File: config.mk
export PLATFORM = ihp-sg13g2
export DESIGN_NAME = ex_muldiv_unit
export DESIGN_NICKNAME = d
export VERILOG_FILES = /design/src/rtl/ex_muldiv_unit.sv
export SDC_FILE = /design/constraint.sdc
export NUM_CORES = 1
export LEC_CHECK = 0
export BUFFER_PORTS_ARGS = -buffer_cell sg13g2_buf_1
export CAP_MARGIN = 20
export CORE_ASPECT_RATIO = 1.2
export CORE_MARGIN = 20
export CORE_UTILIZATION = 30
export CTS_BUF_LIST = sg13g2_buf_4
export DETAILED_ROUTE_END_ITERATION = 7
export HOLD_SLACK_MARGIN = 0.08
export MAX_ROUTING_LAYER = Metal4
export PLACE_DENSITY = 0.5
export SLEW_MARGIN = 20
export SYNTH_ARGS = -nofsm -noshare
export SYNTH_HDL_FRONTEND = slang
export SYNTH_SLANG_ARGS = --single-unit
File: constraint.sdc
create_clock -name clk_i -period 7.5 [get_ports clk_i]
set_clock_uncertainty 0.1 [all_clocks]
set_input_delay 1.125 -clock clk_i [delete_from_list [all_inputs] [get_ports clk_i]]
set_output_delay 1.125 -clock clk_i [all_outputs]
set_load 0.005 [all_outputs]
File: src/rtl/ex_muldiv_unit.sv
// Iterative RV32M multiply/divide unit for the EX stage.
// Accepts one M-op from ID/EX, iterates one bit per cycle for XLEN cycles, and then presents
// a registered result with its destination register for exactly one cycle (done_o).
module ex_muldiv_unit #(
    parameter int unsigned XLEN = 32
) (
    input  logic            clk_i,
    input  logic            rst_i,
    input  logic            req_i,
    input  logic [9:0]      funct_i,
    input  logic [XLEN-1:0] RS1data_i,
    input  logic [XLEN-1:0] RS2data_i,
    input  logic [4:0]      RDaddr_i,
    input  logic            kill_i,
    output logic            stall_o,
    output logic            done_o,
    output logic [XLEN-1:0] result_o,
    output logic [4:0]      RDaddr_o
);

    localparam int unsigned CntW = $clog2(XLEN) + 1;

    typedef enum logic [1:0] {StIdle, StBusy, StDone} state_e;

    state_e              state_q, state_d;
    logic [CntW-1:0]     count_q;
    logic [2*XLEN-1:0]   acc_q;
    logic [XLEN-1:0]     a_q;
    logic [XLEN-1:0]     b_q;
    logic [XLEN-1:0]     a_raw_q;
    logic [2:0]          funct3_q;
    logic [4:0]          rd_q;
    logic                sa_q, sb_q, b_zero_q;
    logic [XLEN-1:0]     result_q;
    logic [4:0]          rd_out_q;

    logic                accept, last_iter;
    logic [2:0]          f3_in;
    logic                sa_in, sb_in;
    logic [XLEN-1:0]     a_mag_in, b_mag_in;
    logic [XLEN:0]       mul_sum, div_r, div_diff;
    logic                div_ge;
    logic [2*XLEN-1:0]   acc_n, prod;
    logic [XLEN-1:0]     quo, rem, quo_s, rem_s, result_n;

    assign f3_in     = funct_i[2:0];
    assign accept    = (state_q == StIdle) && req_i && (funct_i[9:3] == 7'b0000001) && !kill_i;
    assign last_iter = (state_q == StBusy) && (count_q == CntW'(XLEN - 1));

    // Operand signedness and magnitudes of the incoming request
    always_comb begin
        sa_in    = ((f3_in == 3'b001) || (f3_in == 3'b010) || (f3_in == 3'b100) ||
                    (f3_in == 3'b110)) && RS1data_i[XLEN-1];
        sb_in    = ((f3_in == 3'b001) || (f3_in == 3'b100) || (f3_in == 3'b110)) &&
                   RS2data_i[XLEN-1];
        a_mag_in = sa_in ? -RS1data_i : RS1data_i;
        b_mag_in = sb_in ? -RS2data_i : RS2data_i;
    end

    // One iteration: shift-add multiply step or restoring divide step on magnitudes
    always_comb begin
        // Multiply: multiplier sits in acc low half, partial product builds in the high half
        mul_sum  = {1'b0, acc_q[2*XLEN-1:XLEN]} + {1'b0, {XLEN{acc_q[0]}} & a_q};
        // Divide: remainder in the high half, dividend shifts out / quotient shifts in below
        div_r    = {acc_q[2*XLEN-1:XLEN], acc_q[XLEN-1]};
        div_diff = div_r - {1'b0, b_q};
        div_ge   = ~div_diff[XLEN];
        if (funct3_q[2]) begin
            acc_n = {(div_ge ? div_diff[XLEN-1:0] : div_r[XLEN-1:0]), acc_q[XLEN-2:0], div_ge};
        end else begin
            acc_n = {mul_sum, acc_q[XLEN-1:1]};
        end
    end

    // Final sign fix-up and special cases, evaluated on the last iteration's value
    always_comb begin
        prod     = (sa_q ^ sb_q) ? -acc_n : acc_n;
        quo      = acc_n[XLEN-1:0];
        rem      = acc_n[2*XLEN-1:XLEN];
        quo_s    = (sa_q ^ sb_q) ? -quo : quo;
        rem_s    = sa_q ? -rem : rem;
        result_n = '0;
        unique case (funct3_q)
            3'b000:                 result_n = prod[XLEN-1:0];
            3'b001, 3'b010, 3'b011: result_n = prod[2*XLEN-1:XLEN];
            3'b100:                 result_n = b_zero_q ? '1 : quo_s;
            3'b101:                 result_n = b_zero_q ? '1 : quo;
            3'b110:                 result_n = b_zero_q ? a_raw_q : rem_s;
            3'b111:                 result_n = b_zero_q ? a_raw_q : rem;
            default:                result_n = '0;
        endcase
    end

    // FSM next state and handshake outputs; kill wins over accept and completion
    always_comb begin
        state_d = state_q;
        unique case (state_q)
            StIdle: if (accept) state_d = StBusy;
            StBusy: begin
                if (kill_i) begin
                    state_d = StIdle;
                end else if (last_iter) begin
                    state_d = StDone;
                end
            end
            StDone:  state_d = StIdle;
            default: state_d = StIdle;
        endcase
        stall_o = accept || (state_q == StBusy);
        done_o  = (state_q == StDone) && !kill_i;
    end

    // FSM state register
    always_ff @(posedge clk_i or posedge rst_i) begin
        if (rst_i) begin
            state_q <= StIdle;
        end else begin
            state_q <= state_d;
        end
    end

    // Operand latch, iteration datapath and result registers
    always_ff @(posedge clk_i or posedge rst_i) begin
        if (rst_i) begin
            count_q  <= '0;
            acc_q    <= '0;
            a_q      <= '0;
            b_q      <= '0;
            a_raw_q  <= '0;
            funct3_q <= '0;
            rd_q     <= '0;
            sa_q     <= 1'b0;
            sb_q     <= 1'b0;
            b_zero_q <= 1'b0;
            result_q <= '0;
            rd_out_q <= '0;
        end else if (accept) begin
            count_q  <= '0;
            acc_q    <= {{XLEN{1'b0}}, (f3_in[2] ? a_mag_in : b_mag_in)};
            a_q      <= a_mag_in;
            b_q      <= b_mag_in;
            a_raw_q  <= RS1data_i;
            funct3_q <= f3_in;
            rd_q     <= RDaddr_i;
            sa_q     <= sa_in;
            sb_q     <= sb_in;
            b_zero_q <= (RS2data_i == '0);
        end else if (state_q == StBusy) begin
            acc_q   <= acc_n;
            count_q <= count_q + CntW'(1);
            if (last_iter && !kill_i) begin
                result_q <= result_n;
                rd_out_q <= rd_q;
            end
        end
    end

    assign result_o = result_q;
    assign RDaddr_o = rd_out_q;

endmodule

==> qor.txt, run 1 <==
Net total in the final layout = 3004
Largest net degree at the start of global routing = 9
WP depth = 20
Final ANT Viol Nets = 0
Worst-skew pair later-pin latency = 0.43 ns
Vias = 21300
Initial antenna violation count = 8
DRT iter0 DRCs = 1539
First-pass detailed-route iteration total = 5
Net Count, Synth = 2980
Final period util = 0.682
First-pass GRT wire length = 159 mm
Worst setup startpoint = b_q[18]
Footprint of the multi-input gates = 22800 um2
Core Util, Final = 0.307
CP bufs+invs = 4
Synthesis-to-layout area growth = 1.19%
Seq pwr share = 0.539
Final Hold Fails = 0
Root buf cell = buf_4
Worst-Margin Slew = 1.04 ns
PostCTS Resize Cnt = 0
Setup ws final = 2.38 ns
P_sw = 957 uW
Placed Cells = 2874
Fillers = 8452
Grt ovf = 0
R2r setup slk = 2.38 ns
Critical Path Slowest Stage Cell = nand4_1
Setup Crit Path Kind = register to register
Final Slew Violations = 0
Rows = 101
CTS Hold Buffers Added = 0
Port Buffer Count = 121
HPWL Detailed = 91.4 mm
Critical Path Source Type = register
DIE WIDTH = 361 um
Core footprint = 123000 um2
Cell Pwr Density = 83.1 nW/um2
CTS Buffer Depth = 3
Syn Inst Count = 2897
Post-synthesis area per instance = 12.8 um2
Drt wl/cell = 37.1 um
Vias in the first global route = 20600
Sw Share = 0.306
R2R Path End = result_o[31]
CP most frequent cell = o21ai_1
YS warnings = 1
Max Freq = 195 MHz
Clk network pwr share = 0.181
Setup_tns = 0 ns
Fin crit period = 5.12 ns
CTS H-tree lvls = 3
RSZ-0062 raised after global routing = no
Unique masters post-synth = 38
Register area share after synthesis = 0.283
Dpl ws = 2.53 ns
Comb pwr share = 0.280
Clock Pin Slew Worst Setup and Hold Paths = 0.06 ns
Total track usage = 0.124
I/O pins = 122
Family with the most delay on the worst path = compound AO/OA/AOI/OAI gates
Final Wtd Congestion = 0.678
Setup repair bufs after CTS = 0
CTS tree = built
Critical path, cell by cell = inv_2, a221oi_1, a21oi_1, o21ai_1, nand2_1, a21o_1, buf_1, o21ai_1, buf_1, a21oi_1, a221oi_1, buf_1, nand4_1, a221oi_1, nand4_1, nor4_2, or3_1, o21ai_1, a21oi_1, o21ai_1
Via density = 7.22
Arrival time at the worst endpoint = 5.31 ns
Critical path required time = 7.70 ns
Critical path destination = result_o[31]
Final non-filler cell total = 2950
Slew Limit Headroom = 0.585
Hold WC Path Type = register to register
Number of max-cap violations = 0
Number of synthesized register bits = 215
Leakage = 5390 nW
VDD IR max = 2.69 mV
Reg2reg path depth = 20
Aggregate routed wire length = 109 mm
Initial Utilization = 0.303
Worst Setup End Kind = register
Die Ht = 426 um
Netlist Area Pre-Place = 37200 um2
CTS Sinks = 215
TAP cells = 0
Max-fanout violation count = 0
Register Area = 10500 um2
Critical path's largest stage delay = 0.71 ns
Internal power = 2.17 mW
DRC = 0
Critical Path Fanout Max = 8
Die area = 154000 um2
Worst r2r src = b_q[18]
Final setup viols = 0
Share of cells above drive strength 1 = 0.0265
CTS buffer count = 45
Status = completed
stage by stage:
stage / power (mW) / hold slack [ns] / area [um2]
finish: 3.13 / 0.191 / 37600
floorplan: 2.35 / 0.162 / 37200
global placement: 2.56 / 0.177 / 36800
CTS: 3.12 / 0.193 / 37600
global route: 3.27 / 0.212 / 37600
detailed placement: 2.57 / 0.179 / 36800
area by class of cell:
| cell class | instances | share of cell area |
|---|---|---|
| repair buffers | 377 | 0.0727 |
| clock buffers | 49 | 0.0189 |
| multi-input cells | 2163 | 0.607 |
| clock inverters | 20 | 0.00342 |
| flip-flops and latches | 215 | 0.280 |
| inverters | 119 | 0.0173 |
| diodes | 7 | 0.00101 |
metal layers:
metal	up-vias	GRT usage	wire [um]
Metal1	10100	-	-
Metal2	10200	0.220	52200
Metal3	1012	0.141	48700
Metal4	0	0.00754	8600
Metal5	-	-	0
layout by cell type, fill, tap and decap left out, types with 3 or more instances in the layout:
| cell type | n |
|---|---|
| inv_2 | 7 |
| o21ai_1 | 334 |
| nand2b_1 | 79 |
| or2_1 | 38 |
| buf_4 | 49 |
| or3_1 | 20 |
| antennanp | 7 |
| nor4_2 | 6 |
| buf_1 | 377 |
| nor2b_1 | 48 |
| and3_1 | 24 |
| nand3_1 | 76 |
| xor2_1 | 83 |
| dfrbpq_1 | 215 |
| nor4_1 | 44 |
| a221oi_1 | 84 |
| a21oi_2 | 3 |
| nor3_2 | 5 |
| a21o_1 | 43 |
| inv_1 | 130 |
| a21oi_1 | 164 |
| nand2_1 | 312 |
| nor2_1 | 179 |
| nand4_1 | 49 |
| nand3b_1 | 20 |
| xnor2_1 | 147 |
| or4_1 | 22 |
| a22oi_1 | 70 |
| and4_1 | 19 |
| and2_1 | 69 |
| nor3_1 | 70 |
| mux2_1 | 149 |
worst register-to-register path, stage by stage, from the launching register on:
cell and delay, ns:
dfrbpq_1 0.27, inv_2 0.11, a221oi_1 0.30, a21oi_1 0.16
o21ai_1 0.26, nand2_1 0.15, a21o_1 0.22, buf_1 0.19
o21ai_1 0.32, buf_1 0.24, a21oi_1 0.12, a221oi_1 0.15
buf_1 0.24, nand4_1 0.24, a221oi_1 0.51, nand4_1 0.71
nor4_2 0.33, or3_1 0.17, o21ai_1 0.05, a21oi_1 0.10
o21ai_1 0.07
how the worst min path moves through the flow:
| stage | slack, ns | startpoint | to | cells after the start |
|---|---|---|---|---|
| final | 0.19 | a_raw_q[15] | a_raw_q[15] | 2 |
| after global routing | 0.21 | result_o[16] | result_o[16] | 2 |
| after CTS | 0.19 | b_q[3] | b_q[3] | 2 |
| after detailed placement | 0.18 | result_o[17] | result_o[17] | 2 |
| after global placement | 0.18 | a_raw_q[15] | a_raw_q[15] | 2 |
| after floorplan | 0.16 | a_raw_q[12] | a_raw_q[12] | 2 |
cells by family (layout without fill, tap and decap cells):
group,Yosys count,in the layout,synth area share
AOI/OAI and AO/OA,698,698,0.191
xor gates and xnor gates,230,230,0.0898
and+or+nand+nor,1086,1086,0.261
DFF,215,215,0.283
muxes,149,149,0.0727
buffers and inverters,519,565,0.103
other,0,7,0
state kept, by name, indices dropped and copies added (netlist names):
signal    count
b_zero_q      1
result_o     32
sa_q          1
a_q          32
b_q          32
rd_q          5
funct3_q      3
sb_q          1
a_raw_q      31
RDaddr_o      5
acc_q        64
count_q       6
state_q       2
cell usage after synthesis:
cell | count | area share
nor4_2 | 6 | 0.0035
inv_2 | 2 | 0.00039
nor2_1 | 179 | 0.035
nor4_1 | 44 | 0.013
mux2_1 | 149 | 0.073
a21o_1 | 43 | 0.015
a21oi_1 | 164 | 0.040
nand2b_1 | 79 | 0.019
and4_1 | 19 | 0.0074
buf_1 | 335 | 0.065
and3_2 | 1 | 0.00034
nor3_2 | 5 | 0.0022
nand4_1 | 49 | 0.014
or2_1 | 38 | 0.0093
and2_1 | 69 | 0.017
nand2_2 | 2 | 0.00059
or4_1 | 22 | 0.0086
dfrbpq_1 | 215 | 0.28
and3_1 | 24 | 0.0082
o21ai_1 | 334 | 0.081
a22oi_1 | 70 | 0.020
nor2_2 | 2 | 0.00059
a21oi_2 | 3 | 0.0012
buf_16 | 1 | 0.0012
nor2b_2 | 1 | 0.00034
inv_1 | 117 | 0.017
buf_4 | 13 | 0.0051
buf_2 | 48 | 0.012
nand3_1 | 76 | 0.019
nand3b_1 | 20 | 0.0068
nor2b_1 | 48 | 0.012
xnor2_1 | 147 | 0.057
buf_8 | 3 | 0.0019
a221oi_1 | 84 | 0.033
nand2_1 | 312 | 0.061
or3_1 | 20 | 0.0068
nor3_1 | 70 | 0.017
xor2_1 | 83 | 0.032
power groups by stage:
stage                     clock (mW)  combinational, mW  sequential (mW)
after global placement             0              0.854             1.71
after floorplan                    0              0.683             1.66
after CTS                      0.566              0.865             1.69
after detailed placement           0              0.858             1.71
after global routing           0.619              0.958             1.69
final                          0.567              0.876             1.69
No activity file was read; power rests on OpenSTA's default activity.
==> run 2: changes to the inputs <==
Clock period 7.5 ns to 5.12 ns, I/O delays scaled along.
==> run 2 against run 1 <==
Setup slack got worse by 1.8 ns. Wire length rose by 1.3%. Global-route usage rose by 0.20 points. Via count barely moved. Sequential share of layout area fell by 0.13 points. Register-to-register slack got worse by 1.8 ns. Sequential cell count did not move. Count of clock-buffer cells in the layout did not move. Total power rose by 48%. Critical path depth rose by 1. Utilization rose by 0.14 points. Worst hold slack improved by 0.0026 ns.
==> qor.txt, run 2 (synthesis gave the netlist of run 1 again) <==
Status = completed
Max Freq = 219 MHz
Final Slew Violations = 0
Root buf cell = buf_4
Drt wl/cell = 37.3 um
Core footprint = 123000 um2
Worst Setup End Kind = register
Critical Path Source Type = register
Sw Share = 0.311
Grt ovf = 0
Post-route cell area = 37800 um2
Die Ht = 426 um
Net total in the final layout = 3030
Rows = 101
Setup ws final = 0.557 ns
Critical Path Fanout Max = 8
First-pass GRT wire length = 162 mm
Vias in the first global route = 20800
Max reg flops = 64
First-pass detailed-route iteration total = 7
Final ANT Viol Nets = 0
Critical path required time = 5.31 ns
Initial Utilization = 0.303
Seq pwr share = 0.533
Via density = 7.16
Die area = 154000 um2
VDD IR max = 3.53 mV
Comb pwr share = 0.283
Leakage = 5390 nW
Fin crit period = 4.56 ns
Clk network pwr share = 0.185
Setup_tns = 0 ns
Slew Limit Headroom = 0.682
CTS tree = built
Number of max-cap violations = 0
Worst-Margin Slew = 0.799 ns
CTS buffer count = 47
Clock Pin Slew Worst Setup and Hold Paths = 0.05 ns
Worst-skew pair later-pin latency = 0.43 ns
I/O pins = 122
Final setup viols = 0
RSZ-0062 raised after global routing = no
Cell Pwr Density = 122 nW/um2
DIE WIDTH = 361 um
Aggregate routed wire length = 111 mm
Port Buffer Count = 121
Setup Crit Path Kind = register to register
Internal power = 3.18 mW
Metal2 wire length = 54.0 mm
DRT iter0 DRCs = 1651
Synthesis-to-layout area growth = 1.65%
Share of cells above drive strength 1 = 0.0290
WL Metal3 = 49.5 mm
CTS Buffer Depth = 3
Largest net degree at the start of global routing = 9
Core Util, Final = 0.308
CTS Hold Buffers Added = 0
Vias = 21300
Final period util = 0.891
Max-fanout violation count = 0
Fillers = 8443
Initial antenna violation count = 3
Metal4 wire length = 7.40 mm
CTS H-tree lvls = 3
Commonest non-fill, non-tap cell in the layout = buf_1
Final Hold Fails = 0
Arrival time at the worst endpoint = 4.76 ns
HPWL Detailed = 92.7 mm
Dpl ws = 0.703 ns
Setup repair bufs after CTS = 0
Hold WC Path Type = register to register
Placed cell area = 36900 um2
Final Wtd Congestion = 0.685
Total track usage = 0.126
Reg with most FFs = acc_q
DRC = 0
P_sw = 1.44 mW
TAP cells = 0
CTS Sinks = 215
PostCTS Resize Cnt = 0
Most frequent cells in the layout = buf_1, o21ai_1, nand2_1, dfrbpq_1, nor2_1
-- run 2: worst max-delay path, cell delays in order (launching register included) --
cell and delay, ns:
dfrbpq_1 0.28, xor2_1 0.25, a21oi_2 0.07, a221oi_1 0.35, nand2_2 0.16, o21ai_1 0.24
or2_1 0.23, buf_1 0.19, nand3_1 0.36, buf_2 0.20, and3_1 0.11, nor3_2 0.27
nand4_1 0.29, a221oi_1 0.17, buf_1 0.21, nand4_1 0.13, buf_1 0.22, nor4_2 0.25
nand2_2 0.08, o21ai_1 0.09, a21oi_1 0.10, o21ai_1 0.09
-- run 2: area by class of cell --
type                    count  area, um2  share of cell area
multi-input cells        2163      22800               0.604
flip-flops and latches    215      10500               0.279
repair buffers            401       2920              0.0772
clock buffers              49        711              0.0188
inverters                 119        651              0.0172
clock inverters            21        140             0.00369
diodes                      3       16.3            0.000432
-- run 2: final timing paths --
check | start | end | slack, ns | depth (start not counted)
max | acc_q[40] | result_o[31] | 0.56 | 21
min | result_o[3] | result_o[3] | 0.19 | 2
max reg2reg | acc_q[40] | result_o[31] | 0.56 | 21
min reg2reg | result_o[3] | result_o[3] | 0.19 | 2
max in group asynchronous | rst_i | count_q[4] | 3.11 | 6
min in group asynchronous | rst_i | acc_q[11] | 0.62 | 2
-- run 2: metal layers --
layer   track usage  vias to the layer above  share of wire
Metal2        0.224                    10200           0.49
Metal5            -                        -              0
Metal3        0.143                      949           0.45
Metal4      0.00645                        0          0.067
Metal1            -                    10200              -
-- run 2: per-stage QoR --
| stage | total power, mW | std cells | hold WS [ns] |
|---|---|---|---|
| finish | 4.63 | 2971 | 0.194 |
| global route | 4.82 | 2971 | 0.212 |
| CTS | 4.60 | 2968 | 0.191 |
| detailed placement | 3.78 | 2898 | 0.178 |
| global placement | 3.76 | 2898 | 0.173 |
| floorplan | 3.44 | 2897 | 0.162 |
-- run 2: power groups by stage --
stage          sequential, mW  combinational (mW)  clock [mW]
5_1_grt                  2.47                1.43       0.922
6_report                 2.46                1.31       0.855
4_1_cts                  2.46                1.29       0.849
2_1_floorplan            2.44                1.00           0
3_5_place_dp             2.49                1.28           0
3_3_place_gp             2.49                1.27           0
